**src/rtl/cnn_pkg.sv**
```systemverilog
// Shared CNN datapath constants and the layer-2 scheduler state encoding.
package cnn_pkg;

  localparam int IMG_DIM = 13;
  localparam int WIN     = 4;
  localparam int STRIDE  = 3;
  localparam int OUT_DIM = 4;
  localparam int TAPS    = 16;

  typedef enum logic [2:0] {
    IDLE,
    FETCH,
    DRAIN,
    CLR,
    MAC,
    WRITE,
    DONE
  } l2_state_t;

endpackage

```
**src/rtl/l2_addr_gen.sv**
```systemverilog
// Feature-buffer address for tap k of the 4x4 window at output position (ox, oy).
module l2_addr_gen
  import cnn_pkg::*;
(
  input  logic [1:0] ox,
  input  logic [1:0] oy,
  input  logic [3:0] k,
  output logic [7:0] buf_adr
);

  logic [7:0] row;
  logic [7:0] col;

  // Window origin sits at (3*oy, 3*ox); the tap adds (k/4, k%4). Peak is 12*13+12 = 168.
  assign row     = 8'(STRIDE) * {6'b0, oy} + {6'b0, k[3:2]};
  assign col     = 8'(STRIDE) * {6'b0, ox} + {6'b0, k[1:0]};
  assign buf_adr = row * 8'(IMG_DIM) + col;

endmodule

```
**src/rtl/cnn_l2_sched.sv**
```systemverilog
// Layer-2 scheduler: fetches each 4x4 window once, then runs one MAC pass and
// one OFM write per kernel filter, stepping the window over a 4x4 output grid.
module cnn_l2_sched
  import cnn_pkg::*;
#(
  parameter  int N  = 2,
  localparam int FW = (N > 1) ? $clog2(N) : 1
) (
  input  logic          clk,
  input  logic          rst_n,
  input  logic          start,
  input  logic          ofm_ready,
  output logic          busy,
  output logic          done,
  output logic          buf_rd,
  output logic [7:0]    buf_adr,
  output logic [15:0]   win_en,
  output logic          mac_rst,
  output logic          mac_en,
  output logic [3:0]    mac_tap,
  output logic [FW-1:0] kernel_sel,
  output logic          ofm_wr,
  output logic [31:0]   ofm_adr
);

  localparam logic [3:0]    K_LAST = 4'(TAPS - 1);
  localparam logic [1:0]    P_LAST = 2'(OUT_DIM - 1);
  localparam logic [FW-1:0] F_LAST = FW'(N - 1);

  l2_state_t     state, state_nxt;
  logic [3:0]    k, k_nxt;
  logic [FW-1:0] f, f_nxt;
  logic [1:0]    ox, ox_nxt;
  logic [1:0]    oy, oy_nxt;

  logic [7:0]    adr_nxt;
  logic          busy_d, done_d, buf_rd_d, mac_rst_d, mac_en_d, ofm_wr_d;
  logic [7:0]    buf_adr_d;
  logic [15:0]   win_en_d;
  logic [3:0]    mac_tap_d;
  logic [FW-1:0] kernel_sel_d;
  logic [31:0]   ofm_adr_d;

  l2_addr_gen u_addr_gen (
    .ox      (ox_nxt),
    .oy      (oy_nxt),
    .k       (k_nxt),
    .buf_adr (adr_nxt)
  );

  always_comb begin
    state_nxt = state;
    k_nxt     = k;
    f_nxt     = f;
    ox_nxt    = ox;
    oy_nxt    = oy;
    case (state)
      IDLE: begin
        if (start) begin
          state_nxt = FETCH;
          k_nxt     = '0;
          f_nxt     = '0;
          ox_nxt    = '0;
          oy_nxt    = '0;
        end
      end
      FETCH: begin
        if (k == K_LAST) begin
          state_nxt = DRAIN;
          k_nxt     = '0;
        end else begin
          k_nxt = k + 4'd1;
        end
      end
      DRAIN: state_nxt = CLR;
      CLR: begin
        state_nxt = MAC;
        k_nxt     = '0;
      end
      MAC: begin
        if (k == K_LAST) begin
          state_nxt = WRITE;
          k_nxt     = '0;
        end else begin
          k_nxt = k + 4'd1;
        end
      end
      // Only an accepted write moves the FSM; a stall leaves every counter untouched.
      WRITE: begin
        if (ofm_ready) begin
          if (f != F_LAST) begin
            f_nxt     = f + FW'(1);
            state_nxt = CLR;
          end else if (ox == P_LAST && oy == P_LAST) begin
            state_nxt = DONE;
          end else begin
            f_nxt     = '0;
            k_nxt     = '0;
            state_nxt = FETCH;
            if (ox == P_LAST) begin
              ox_nxt = '0;
              oy_nxt = oy + 2'd1;
            end else begin
              ox_nxt = ox + 2'd1;
            end
          end
        end
      end
      DONE: begin
        state_nxt = IDLE;
        k_nxt     = '0;
        f_nxt     = '0;
        ox_nxt    = '0;
        oy_nxt    = '0;
      end
      default: state_nxt = IDLE;
    endcase
  end

  // Outputs are decoded from the next state so they can be registered without a cycle of lag.
  always_comb begin
    busy_d       = 1'b0;
    done_d       = 1'b0;
    buf_rd_d     = 1'b0;
    buf_adr_d    = '0;
    win_en_d     = '0;
    mac_rst_d    = 1'b0;
    mac_en_d     = 1'b0;
    mac_tap_d    = '0;
    kernel_sel_d = '0;
    ofm_wr_d     = 1'b0;
    ofm_adr_d    = '0;
    busy_d = state_nxt inside {FETCH, DRAIN, CLR, MAC, WRITE};
    case (state_nxt)
      FETCH: begin
        buf_rd_d  = 1'b1;
        buf_adr_d = adr_nxt;
        if (k_nxt != 4'd0) win_en_d = 16'd1 << (k_nxt - 4'd1);
      end
      DRAIN: win_en_d = 16'h8000;
      CLR: begin
        mac_rst_d    = 1'b1;
        kernel_sel_d = f_nxt;
      end
      MAC: begin
        mac_en_d     = 1'b1;
        mac_tap_d    = k_nxt;
        kernel_sel_d = f_nxt;
      end
      WRITE: begin
        ofm_wr_d     = 1'b1;
        kernel_sel_d = f_nxt;
        ofm_adr_d    = 32'(f_nxt) * 32'd16 + 32'(oy_nxt) * 32'd4 + 32'(ox_nxt);
      end
      DONE: done_d = 1'b1;
      default: ;
    endcase
  end

  always_ff @(posedge clk or negedge rst_n) begin
    if (!rst_n) begin
      state      <= IDLE;
      k          <= '0;
      f          <= '0;
      ox         <= '0;
      oy         <= '0;
      busy       <= 1'b0;
      done       <= 1'b0;
      buf_rd     <= 1'b0;
      buf_adr    <= '0;
      win_en     <= '0;
      mac_rst    <= 1'b0;
      mac_en     <= 1'b0;
      mac_tap    <= '0;
      kernel_sel <= '0;
      ofm_wr     <= 1'b0;
      ofm_adr    <= '0;
    end else begin
      state      <= state_nxt;
      k          <= k_nxt;
      f          <= f_nxt;
      ox         <= ox_nxt;
      oy         <= oy_nxt;
      busy       <= busy_d;
      done       <= done_d;
      buf_rd     <= buf_rd_d;
      buf_adr    <= buf_adr_d;
      win_en     <= win_en_d;
      mac_rst    <= mac_rst_d;
      mac_en     <= mac_en_d;
      mac_tap    <= mac_tap_d;
      kernel_sel <= kernel_sel_d;
      ofm_wr     <= ofm_wr_d;
      ofm_adr    <= ofm_adr_d;
    end
  end

endmodule

```
**config.mk**
```make
export PLATFORM = asap7
export DESIGN_NAME = cnn_l2_sched
export DESIGN_NICKNAME = d
export VERILOG_FILES = /design/src/rtl/cnn_pkg.sv /design/src/rtl/l2_addr_gen.sv /design/src/rtl/cnn_l2_sched.sv
export SDC_FILE = /design/constraint.sdc
export NUM_CORES = 1
export LEC_CHECK = 0
export BUFFER_PORTS_ARGS = -buffer_cell BUFx2_ASAP7_75t_R
export CORE_MARGIN = 1.5
export CORE_UTILIZATION = 50
export CORNER = TC
export CTS_CLUSTER_SIZE = 16
export DETAILED_ROUTE_END_ITERATION = 10
export PLACE_DENSITY = 0.74
export SLEW_MARGIN = 20
export SYNTH_ARGS = -nofsm -noshare
export SYNTH_HDL_FRONTEND = slang
export SYNTH_SLANG_ARGS = --single-unit
```
**constraint.sdc**
```tcl
# times in ps, capacitances in fF
create_clock -name clk -period 1179 [get_ports clk]
set_input_delay 117.9 -clock clk [delete_from_list [all_inputs] [get_ports clk]]
set_output_delay 117.9 -clock clk [all_outputs]
set_load 10 [all_outputs]
```
== After elaboration in Yosys (flattened, before gate mapping) ==
Cells that the tools add are included.
Word-level totals
  register bits after elaboration: 79
  output and inout port bits: 67
  logic and storage cells: 93
Operators by class
  add/sub/neg operators: 10
  multiply operators: 3
  eq/ne operators: 15
  shift operators: 1
  multiplexer cells: 41
  reductions and logical operators: 7
Operators by type and width (number)
  one-hot mux 16 bit (2 select lines): 1
  2-to-1 mux 4 bit: 6
  2-to-1 mux 2 bit: 10
  == test 3 bit (second input constant): 6
  2-to-1 mux 3 bit: 6
  one-hot mux 3 bit (6 select lines): 1
  2-to-1 mux 16 bit: 1
  one-hot mux 4 bit (4 select lines): 1
  << shifter 1 x 4 -> 16 bit (first input constant): 1
  == test 3 x 2 -> 1 bit (second input constant): 4
  one-hot mux 2 bit (3 select lines): 2
  adder 4 x 2 -> 5 bit: 2
  2-to-1 mux 1 bit: 10
  adder 8 bit: 1
  multiplier 2 x 2 -> 4 bit (first input constant): 2
  multiplier 8 x 4 -> 8 bit (second input constant): 1
  2-to-1 mux 8 bit: 1
  adder 6 x 2 -> 7 bit: 1
  2-to-1 mux 7 bit: 1
  adder 5 x 4 -> 6 bit: 1
  == test 3 x 1 -> 1 bit (second input constant): 2
  nonzero test 5 bit: 1
  adder 2 x 1 -> 2 bit (second input constant): 2
  adder 4 x 1 -> 4 bit (second input constant): 1
  other kinds (10): 12

== Depth between registers and ports, before layout ==
Gate-level depths: netlist (run 1).
  depth in word-level cells: 11
  gate-level depth with buffers: 17
  mapped depth without buffers: 16

== Hierarchy ==
Synthesis (run 1) repeated with hierarchy kept, for this count alone.
Second synthesis, totals
  cell total of the unflattened synthesis: 366
  area, all modules: 48.639 um^2
By module, submodules not included
  cnn_l2_sched: times used 1, cells an instance 266, area each 37.777 um^2, seq. area each 19.712 um^2
  l2_addr_gen: times used 1, cells an instance 100, area each 10.862 um^2, seq. area each 0.000 um^2

== Worst setup path after synthesis (run 1) ==
No wires, ideal clock.
  path type: input to register
  from: in start
  to: reg buf_adr[6]
  arrival time: 558.8 ps
  path slack: 597.8 ps
  stages: 15
  buffers on the path: 0
  path through: AND2x2 OA22x2 OA21x2 OA21x2 OAI22x1 FAx1 XNOR2x2 XOR2x2 NAND2x1 FAx1 FAx1 INVx1 OA21x2 OR4x1 NAND2x1
Between the ends
  elaborated cells on any way between the ends: 16
  those cells by class: add/sub (3); mul (3); eq/ne (1); mux (9)
RTL lines
  start: declaration: line cnn_l2_sched.sv:11  | input logic start,
  2-to-1 mux 4 bit: line cnn_l2_sched.sv:59  | if (start) begin
  one-hot mux 4 bit (4 select lines): line cnn_l2_sched.sv:57  | case (state)
  net k_nxt[1]: line cnn_l2_sched.sv:31  | logic [3:0] k, k_nxt;
  adder 4 x 2 -> 5 bit: line l2_addr_gen.sv:16  | assign col = 8'(STRIDE) * {6'b0, ox} + {6'b0, k[1:0]};
  adder 8 bit: line l2_addr_gen.sv:17  | assign buf_adr = row * 8'(IMG_DIM) + col;
  2-to-1 mux 8 bit: line cnn_l2_sched.sv:134  | case (state_nxt)
  net buf_adr_d[6]: line cnn_l2_sched.sv:38  | logic [7:0] buf_adr_d;
  end signal: assignment: line cnn_l2_sched.sv:187  | buf_adr <= buf_adr_d;
  end: declaration: line cnn_l2_sched.sv:16  | output logic [7:0] buf_adr,
The timed path passes the listed nets, and every way through them passes these cells.

== Final worst setup path (run 1) ==
  from: reg state[1]
  to: reg buf_adr[6]
Between the ends
  elaborated cells on any way between the ends: 25
  those cells by class: add/sub (3); mul (3); eq/ne (7); mux (9); reduce/logical (3)
RTL lines
  start: declaration: line cnn_l2_sched.sv:30  | l2_state_t state, state_nxt;
  start signal: assignment: line cnn_l2_sched.sv:179  | state <= state_nxt;
  == test 3 x 2 -> 1 bit (tied with other cells): line cnn_l2_sched.sv:57
  OR reduction 2 bit (no source line)
  one-hot mux 4 bit (4 select lines) *: line cnn_l2_sched.sv:57
  net k_nxt[1]: line cnn_l2_sched.sv:31
  adder 4 x 2 -> 5 bit *: line l2_addr_gen.sv:16
  adder 8 bit *: line l2_addr_gen.sv:17
  2-to-1 mux 8 bit *: line cnn_l2_sched.sv:134
  net buf_adr_d[6]: line cnn_l2_sched.sv:38
Mark *: on every way through the listed nets, which the timed path passes. The rest lies on a longest branch.

==> results of run 1 <==
-- power by group through the flow --
stage	sequential [µW]	clock, µW	combinational (µW)
2_1_floorplan	62.9	0	203
3_3_place_gp	66.3	0	212
3_5_place_dp	66.4	0	213
4_1_cts	65.0	23.8	214
5_1_grt	65.9	25.2	223
6_report	65.0	23.2	213
-- final cells by class --
type	instances	area share, %
multi-input combinational	193	39.7
clock buffer	6	0.819
sequential	52	36.9
tap	70	3.82
clock inverter	2	0.355
tie	79	6.47
timing repair buffer	45	6.80
inverter	61	5.10
-- worst min-delay path by stage --
stage / slack (ps) / from / endpoint / depth (start not counted)
after CTS: 80 / k[1] / k[1] / 1
after global routing: 54 / rst_n / buf_adr[6] / 1
after detailed placement: 79 / k[1] / k[1] / 1
after floorplan: 75 / k[1] / k[1] / 1
final: 54 / rst_n / buf_adr[6] / 1
after global placement: 80 / k[1] / k[1] / 1
-- registers in the layout (all words and copies together) (netlist names) --
| name | flops |
|---|---|
| win_en | 16 |
| buf_adr | 8 |
| kernel_sel | 1 |
| oy | 2 |
| mac_rst | 1 |
| f | 1 |
| mac_en | 1 |
| done | 1 |
| state | 3 |
| busy | 1 |
| mac_tap | 4 |
| ox | 2 |
| ofm_adr | 5 |
| k | 4 |
| ofm_wr | 1 |
| buf_rd | 1 |
-- metal layers --
| layer | track usage (%) | routed length, µm | share of wire (%) |
|---|---|---|---|
| M7 | 0 | 0 | 0 |
| M6 | 0 | 0 | 0 |
| M5 | 1.40 | 22 | 2.7 |
| M4 | 1.97 | 78 | 9.5 |
| M3 | 13.5 | 416 | 51 |
| M2 | 13.4 | 305 | 37 |
-- cell families after synthesis --
group / after synthesis
xor+xnor: 13
fa+ha+maj: 4
compound gates: 60
flops: 52
other cells: 2
simple gates: 116
buf+inv: 104
-- stage by stage --
| step | cells | total power [µW] | cell area, µm² | setup slack (ps) |
|---|---|---|---|---|
| floorplan | 428 | 266 | 50.8 | 598 |
| global placement | 498 | 279 | 52.3 | 541 |
| detailed placement | 498 | 280 | 52.3 | 527 |
| CTS | 506 | 302 | 52.9 | 521 |
| global route | 508 | 314 | 53.4 | 492 |
| finish | 508 | 301 | 53.4 | 522 |
-- cell usage in the layout, fill, tap and decap left out, types with 5 or more instances in the layout --
master and count:
OAI21x1 7, OR3x1 13, OA211x2 6, AOI21x1 7, TIELOx1 27, AND4x1 5, AO21x1 9, AND2x2 30
BUFx2 49, OR4x1 7, AND3x1 19, NAND2x1 14, OR2x2 7, NOR2x1 8, OA21x2 13, XNOR2x2 9
INVx1 59, DFFASRHQNx1 52, TIEHIx1 52
==> impl_metrics.json, run 1 <==
{
  "antenna_left": 0,
  "synth_cells": 351,
  "ir_worst_vdd_v": 0.00189,
  "drt-total-wl_um": 822,
  "critical_path.top_delay_family": "adder cells",
  "crit_type": "flip-flop to flip-flop",
  "crit_end": "buf_adr[6]",
  "whs_ps": 54.3,
  "synth_xor_area_share_pct": 4.40,
  "setup_violations": 0,
  "yosysTopAreaCell": "DFFASRHQNx1",
  "power_frac_comb_pct": 70.7,
  "synth_compound_area_share_pct": 15.8,
  "status": "finished clean",
  "p_clk_share_pct": 7.7,
  "cts_buffer_depth": 2,
  "worst_setup_path_start_kind": "flip-flop",
  "clkLatencyLatePin_ps": 60,
  "cap_violations": 0,
  "cts.repair.resized": 0,
  "viasPerCell": 5.97,
  "p_sw_uw": 158,
  "seq_power_share_pct": 21.6,
  "n_antenna_cell": 0,
  "dpl.hpwl_um": 649,
  "num_io_pins": 71,
  "worstSetupPathDepth": 15,
  "ys_warn_count": 1,
  "hold_viol": 0,
  "grt_max_degree": 53,
  "postCtsSetupBuffers": 0,
  "synth_area_leaders": "DFFASRHQNx1, AND2x2, INVx1",
  "synth_flop_cell": "DFFASRHQNx1",
  "portBuffers": 43,
  "synth-seq-cells": 52,
  "power-per-cell-area_nw_per_um2": 5640,
  "grtUsageTotal_pct": 6.26,
  "r2r_cells": 15,
  "numCtsBuffers": 5,
  "cts_tree": "built",
  "synth.top_cell.area_share_pct": 41.6,
  "grt_pass1_vias": 2879,
  "start_util_pct": 51.6,
  "critPathRequiredTime_ps": 1223,
  "rows": 35,
  "p_leak_uw": 0.0383,
  "clk_pin_slew_ps": 50,
  "num-fill-cells": 502,
  "startpoint": "state[1]",
  "dieArea_um2": 162,
  "grt_first_pass_wirelength_mm": 1.36,
  "gp_congestion": 0.523,
  "arrival_ps": 700,
  "fmax_mhz": 1520,
  "root_buffer": "BUFx2",
  "fin_skew_ps": 7.97,
  "synthArstFlopShare_pct": 100,
  "p_int_uw": 143,
  "dr_total_vias": 3032,
  "firstDrtPassIters": 3,
  "fin_setup_tns_ps": 0,
  "yosys.area_share.adder_pct": 1.57,
  "hold_path_class": "input pin to async pin",
  "crit_slowest_cell": "DFFASRHQNx1",
  "overflow": 0,
  "drv_slew": 0,
  "core_area_um2": 91.9,
  "cts_num_sinks": 52,
  "cp_max_fo": 11,
  "period_minus_slack_ps": 657,
  "seqCellArea_um2": 19.7,
  "synth_cell_types": 49,
  "crit_path_end_kind": "flip-flop",
  "reg2reg_from": "state[1]",
  "post_drt_wl_per_cell_um": 1.62,
  "worst_slew_pin_slew_ps": 107,
  "multi_input_area_um2": 21.2,
  "final_net_count": 444,
  "period_share_pct": 55.7,
  "swShare_pct": 52.5,
  "crit_path_cell_trace": "INVx1 > OR3x1 > OA21x2 > OA21x2 > OAI22x1 > FAx1 > XNOR2x2 > XOR2x2 > NAND2x1 > FAx1 > FAx1 > INVx1 > OA21x2 > OR4x1 > NAND2x1",
  "reg2reg_to": "buf_adr[6]",
  "cp_slowest_stage_delay_ps": 102,
  "synth.yosys.seq_area_share_pct": 41.6,
  "cts.htree.levels": 2,
  "worst_slew_margin_rel_pct": 66.7,
  "areaGrowthSynthToFinish_pct": 12.7,
  "path_buf_inv": 2,
  "synth_area_per_cell_um2": 0.135,
  "synth_most_common_cell": "INVx1",
  "reg2reg_slack_ps": 522,
  "drc": 0,
  "synth_comb_area_leader": "simple AND/OR/NAND/NOR gates",
  "fp.dieW_um": 12.7,
  "syn-cell-area_um2": 47.4,
  "drt_iter0_drc": 92,
  "finish.utilization_pct": 58.2,
  "synth-simple-area-share_pct": 23.0,
  "grt_setup_unrepaired": "false",
  "yosys-top-cells-count": "INVx1, DFFASRHQNx1, BUFx2",
  "post_route_cells_drive_above_1_share_pct": 32.9,
  "die_y_um": 12.7,
  "cts_hold_buf": 0
}
Power figures use the tool's default switching activity.
==> run 2: changes to the inputs <==
==> constraint.sdc (replaced) <==
# times in ps, capacitances in fF
create_clock -name clk -period 670 [get_ports clk]
set_input_delay 67 -clock clk [delete_from_list [all_inputs] [get_ports clk]]
set_output_delay 67 -clock clk [all_outputs]
set_load 10 [all_outputs]
==> run 2 against run 1 <==
Effect of this change:
- sequential share of layout area is 0.43 points lower
- via count is 3.3% higher
- critical path type unchanged
- global-route usage grew 0.16 points
- count of clock-buffer cells in the layout shrank 1
- fmax up 4.6%
- cell count up 1.2%
- critical path depth down 1
- utilization up 0.68 points
- hold slack got worse by 43 ps
- routed wire length increased by 5.6%
- setup slack worse by 480 ps
- combinational power rose by 82%
==> impl_metrics.json, run 2 (synthesis results as in run 1) <==
{
  "drt_iter0_drc": 54,
  "gp_congestion": 0.512,
  "hold_viol": 0,
  "period_share_pct": 93.7,
  "mostFrequentLayoutCell": "INVx1",
  "antenna_left": 0,
  "p_int_uw": 255,
  "top_layer": "M5",
  "cts.htree.levels": 2,
  "start_util_pct": 51.6,
  "cp_max_fo": 12,
  "swShare_pct": 52.4,
  "overflow": 0,
  "status": "finished clean",
  "largest_reg_flops": 16,
  "dpl.hpwl_um": 682,
  "worst_setup_path_start_kind": "flip-flop",
  "fin_skew_ps": 7.01,
  "crit_path_cell_trace": "OR3x1 > OA21x2 > OA21x2 > OAI22x1 > FAx1 > XNOR2x2 > XOR2x2 > NAND2x1 > FAx1 > FAx1 > INVx1 > OA21x2 > OR4x1 > NAND2x1",
  "wl_m3_um": 445,
  "num_io_pins": 71,
  "cp_slowest_stage_delay_ps": 104,
  "p_clk_share_pct": 7.0,
  "viasPerCell": 6.09,
  "crit_type": "flip-flop to flip-flop",
  "grt_setup_unrepaired": "false",
  "rows": 35,
  "crit_path_end_kind": "flip-flop",
  "n_antenna_cell": 0,
  "portBuffers": 43,
  "regMostFlops": "win_en",
  "post_route_cells_drive_above_1_share_pct": 33.8,
  "cts_tree": "built",
  "clkLatencyLatePin_ps": 58,
  "largest_registers": "win_en (16), buf_adr (8), ofm_adr (5)",
  "areaGrowthSynthToFinish_pct": 14.1,
  "drt-total-wl_um": 868,
  "power-per-cell-area_nw_per_um2": 9930,
  "cts_buffer_depth": 2,
  "dr_total_vias": 3132,
  "post_drt_wl_per_cell_um": 1.69,
  "m2_length_um": 336,
  "period_minus_slack_ps": 628,
  "ir_worst_vdd_v": 0.00358,
  "dieArea_um2": 162,
  "wl_m4_um": 63,
  "fp.dieW_um": 12.7,
  "grtUsageTotal_pct": 6.42,
  "crit_slowest_cell": "DFFASRHQNx1",
  "clk_pin_slew_ps": 47,
  "p_leak_uw": 0.0395,
  "cts_num_sinks": 52,
  "cap_violations": 0,
  "fmax_mhz": 1590,
  "root_buffer": "BUFx2",
  "seq_power_share_pct": 20.9,
  "critPathRequiredTime_ps": 712,
  "postCtsSetupBuffers": 0,
  "arrival_ps": 670,
  "grt_pass1_vias": 2875,
  "worst_slew_pin_slew_ps": 95.6,
  "final_cell_mix": "INVx1, DFFASRHQNx1, TIEHIx1, BUFx2, AND2x2",
  "p_sw_uw": 281,
  "power_frac_comb_pct": 72.2,
  "fin_setup_tns_ps": 0,
  "core_area_um2": 91.9,
  "numCtsBuffers": 5,
  "grt_first_pass_wirelength_mm": 1.38,
  "worst_slew_margin_rel_pct": 70.1,
  "drv_slew": 0,
  "die_y_um": 12.7,
  "grt_max_degree": 53,
  "drc": 0,
  "hold_path_class": "input pin to async pin",
  "setup_violations": 0,
  "firstDrtPassIters": 2,
  "final_net_count": 451,
  "whs_ps": 11.5
}
run 2: cell count changes in the layout (fill, tap and decap cells not counted), sizes merged:
| cell | delta |
|---|---|
| BUF | +6 |
run 2: through the flow:
| stage | total power [µW] | std cells | util (%) | area (µm²) | setup slack (ps) |
|---|---|---|---|---|---|
| final | 537 | 514 | 58.8 | 54.0 | 42.1 |
| after global routing | 556 | 514 | 58.8 | 54.0 | 17.6 |
| after CTS | 536 | 511 | 58.1 | 53.3 | 45.8 |
| after detailed placement | 500 | 504 | 57.5 | 52.8 | 49.3 |
| after global placement | 497 | 504 | 57.5 | 52.8 | 59.9 |
| after floorplan | 467 | 428 | - | 50.8 | 90.4 |
run 2: worst paths after layout:
| path | from | endpoint | slack, ps | cells past startpoint |
|---|---|---|---|---|
| max | state[0] | buf_adr[6] | 42 | 14 |
| min | rst_n | oy[1] | 12 | 2 |
| max reg2reg | state[0] | buf_adr[6] | 42 | 14 |
| min reg2reg | k[1] | k[1] | 81 | 1 |
| max in group asynchronous | rst_n | state[0] | 565 | 4 |
| min in group clk | ofm_ready | state[1] | 43 | 2 |
run 2: worst max-delay path: cells and delay by family, from the launching register on:
| family | cells | cell delay (ps) |
|---|---|---|
| buf+inv | 1 | 16 |
| fa+ha+maj | 3 | 155 |
| compound gates | 4 | 114 |
| flops | 1 | 104 |
| xor+xnor | 2 | 80 |
| simple gates | 4 | 141 |
run 2: timing repair:
action / in CTS / in global routing
endpoints found under the hold margin: 0 / 5
resized for setup: 0 / 0
hold buffers: 0 / 1
run 2: routing by layer:
metal  up-vias  track usage [%]
M7           -                0
M6           0                0
M5           0             1.40
M4          35             1.68
M3         170             13.6
M2        1715             14.4
M1        1212                -
run 2: cell type report:
| class | count | area (µm²) |
|---|---|---|
| Tie cell | 79 | 3.46 |
| Clock inverter | 2 | 0.146 |
| Timing Repair Buffer | 52 | 4.37 |
| Inverter | 61 | 2.73 |
| Sequential cell | 52 | 19.7 |
| Clock buffer | 5 | 0.365 |
| Fill cell | 499 | 37.8 |
| Multi-Input combinational cell | 193 | 21.2 |
| Tap cell | 70 | 2.04 |
run 2: power groups by stage:
stage | clock [µW] | sequential (µW) | combinational, µW
2_1_floorplan | 0 | 111 | 357
3_3_place_gp | 0 | 114 | 383
3_5_place_dp | 0 | 114 | 385
4_1_cts | 38.3 | 112 | 386
5_1_grt | 41.3 | 113 | 402
6_report | 37.4 | 112 | 387
==> run 3: changes to the inputs <==
--- a/config.mk
+++ b/config.mk
@@ -9,9 +9,11 @@
 export CORE_MARGIN = 1.5
 export CORE_UTILIZATION = 50
 export CORNER = TC
+export CTS_BUF_LIST = BUFx4_ASAP7_75t_R BUFx8_ASAP7_75t_R
 export CTS_CLUSTER_SIZE = 16
 export DETAILED_ROUTE_END_ITERATION = 10
-export PLACE_DENSITY = 0.74
+export PLACE_DENSITY_LB_ADDON = 0.25
+export RECOVER_POWER = 50
 export SLEW_MARGIN = 20
 export SYNTH_ARGS = -nofsm -noshare
 export SYNTH_HDL_FRONTEND = slang
==> run 3 against run 2 <==
Effect of this change:
- sequential share of layout area up 0.29 points
- die area did not move
- routed wire length down 1.4%
- utilization fell by 0.46 points
- combinational power barely moved
- count of clock-buffer cells in the layout increased by 1
- hold slack better by 32 ps
- non-clock buffer count down 3
- sequential cell count unchanged
- largest cell class unchanged
- highest routed layer unchanged
==> impl_metrics.json, run 3 (synthesis results as in run 1) <==
{
  "status": "finished clean",
  "reg2reg_from": "state[2]",
  "n_antenna_cell": 0,
  "drv_slew": 0,
  "cts_buffer_depth": 2,
  "num_io_pins": 71,
  "r2r_cells": 14,
  "reg2reg_to": "buf_adr[6]",
  "numCtsBuffers": 5,
  "hold_viol": 0,
  "cts_tree": "built",
  "drt_iter0_drc": 46,
  "drc": 0,
  "dp.cells": 504,
  "clkLatencyLatePin_ps": 59,
  "p_clk_share_pct": 8.9,
  "start_util_pct": 51.6,
  "fin_setup_tns_ps": 0,
  "worst_slew_pin_slew_ps": 233,
  "power-per-cell-area_nw_per_um2": 10200,
  "drt-total-wl_um": 856,
  "antenna_left": 0,
  "ir_worst_vdd_v": 0.00316,
  "critPathRequiredTime_ps": 713,
  "die_y_um": 12.7,
  "core_area_um2": 91.9,
  "final_cell_mix": "INVx1, DFFASRHQNx1, TIEHIx1, BUFx2, AND2x2",
  "setup_slack_ps": 54.6,
  "mostFrequentLayoutCell": "INVx1",
  "seq_power_share_pct": 20.9,
  "post_route_cells_drive_above_1_share_pct": 33.5,
  "cts_num_sinks": 52,
  "regMostFlops": "win_en",
  "crit_type": "flip-flop to flip-flop",
  "p_leak_uw": 0.0389,
  "grt_max_degree": 53,
  "swShare_pct": 51.7,
  "period_minus_slack_ps": 615,
  "reg2reg_slack_ps": 55,
  "worst_slew_margin_rel_pct": 27.2,
  "clk_pin_slew_ps": 31,
  "dieArea_um2": 162,
  "finalNonFillerCells": 512,
  "power_frac_comb_pct": 70.3,
  "dpl.hpwl_um": 677,
  "largest_reg_flops": 16,
  "postCtsSetupBuffers": 0,
  "worst_setup_path_start_kind": "flip-flop",
  "gp_congestion": 0.525,
  "rows": 35,
  "p_sw_uw": 282,
  "arrival_ps": 658,
  "cts.repair.resized": 0,
  "fmax_mhz": 1630,
  "overflow": 0,
  "fp.dieW_um": 12.7,
  "grtUsageTotal_pct": 6.50,
  "whs_ps": 43.6,
  "place_ws_ps": 58.7,
  "largest_registers": "win_en (16), buf_adr (8), ofm_adr (5)",
  "cap_violations": 0,
  "areaGrowthSynthToFinish_pct": 13.2,
  "firstDrtPassIters": 3,
  "grt_pass1_vias": 2924,
  "cts_hold_buf": 0,
  "final_net_count": 448,
  "fin_skew_ps": 5.21,
  "cts.htree.levels": 2,
  "post_drt_wl_per_cell_um": 1.67,
  "cp_max_fo": 13,
  "setup_violations": 0,
  "viasPerCell": 6.02,
  "portBuffers": 43,
  "crit_path_end_kind": "flip-flop",
  "period_share_pct": 91.8,
  "finish.utilization_pct": 58.4,
  "p_int_uw": 263,
  "grt_setup_unrepaired": "false",
  "dr_total_vias": 3081,
  "num-fill-cells": 506,
  "grt_first_pass_wirelength_mm": 1.40,
  "root_buffer": "BUFx4",
  "hold_path_class": "input pin to async pin"
}
-- run 3: critical path, cell delays in order (launching register included) --
cell	delay [ps]
DFFASRHQNx1	103
INVx1	53
AND3x1	45
AO21x1	32
AND2x2	29
FAx1	58
XNOR2x2	49
XOR2x2	31
NAND2x1	18
FAx1	35
FAx1	51
INVx1	17
OA21x2	23
OR4x1	38
NAND2x1	15
-- run 3: cell type report --
type                    count  area, µm²  area share, %
multi-input cells         193       21.2           39.6
flip-flops and latches     52       19.7           36.8
repair buffers             49       3.66           6.82
tie cells                  79       3.46           6.44
inverters                  61       2.73           5.08
well taps                  70       2.04           3.81
clock buffers               6      0.612           1.14
clock inverters             2      0.190          0.353
-- run 3: how the worst max path moves through the flow --
| stage | slack, ps | endpoint | from |
|---|---|---|---|
| final | 55 | buf_adr[6] | state[2] |
| after global routing | 28 | buf_adr[6] | state[2] |
| after CTS | 56 | buf_adr[6] | state[2] |
| after detailed placement | 59 | buf_adr[6] | state[0] |
| after global placement | 71 | buf_adr[6] | state[0] |
| after floorplan | 90 | buf_adr[6] | state[2] |
-- run 3: routing by layer --
layer | routed length, µm | vias up | part of all wire, % | track usage, %
M4 | 81 | 30 | 9.5 | 2.02
M7 | 0 | - | 0 | 0
M6 | 0 | 0 | 0 | 0
M2 | 318 | 1655 | 37 | 14.4
M1 | - | 1207 | - | -
M3 | 438 | 189 | 51 | 13.8
M5 | 18 | 0 | 2.1 | 1.32
-- run 3: stage by stage --
step	power [µW]	area, µm²
final	546	53.6
after global routing	568	53.6
after CTS	549	53.6
after detailed placement	501	52.8
after global placement	498	52.8
after floorplan	467	50.8
-- run 3: power by group through the flow --
stage	sequential [µW]	combinational [µW]	clock, µW
after CTS	114	385	49.6
final	114	384	48.3
after global routing	115	400	52.1
after floorplan	111	357	0
after global placement	116	382	0
after detailed placement	116	385	0
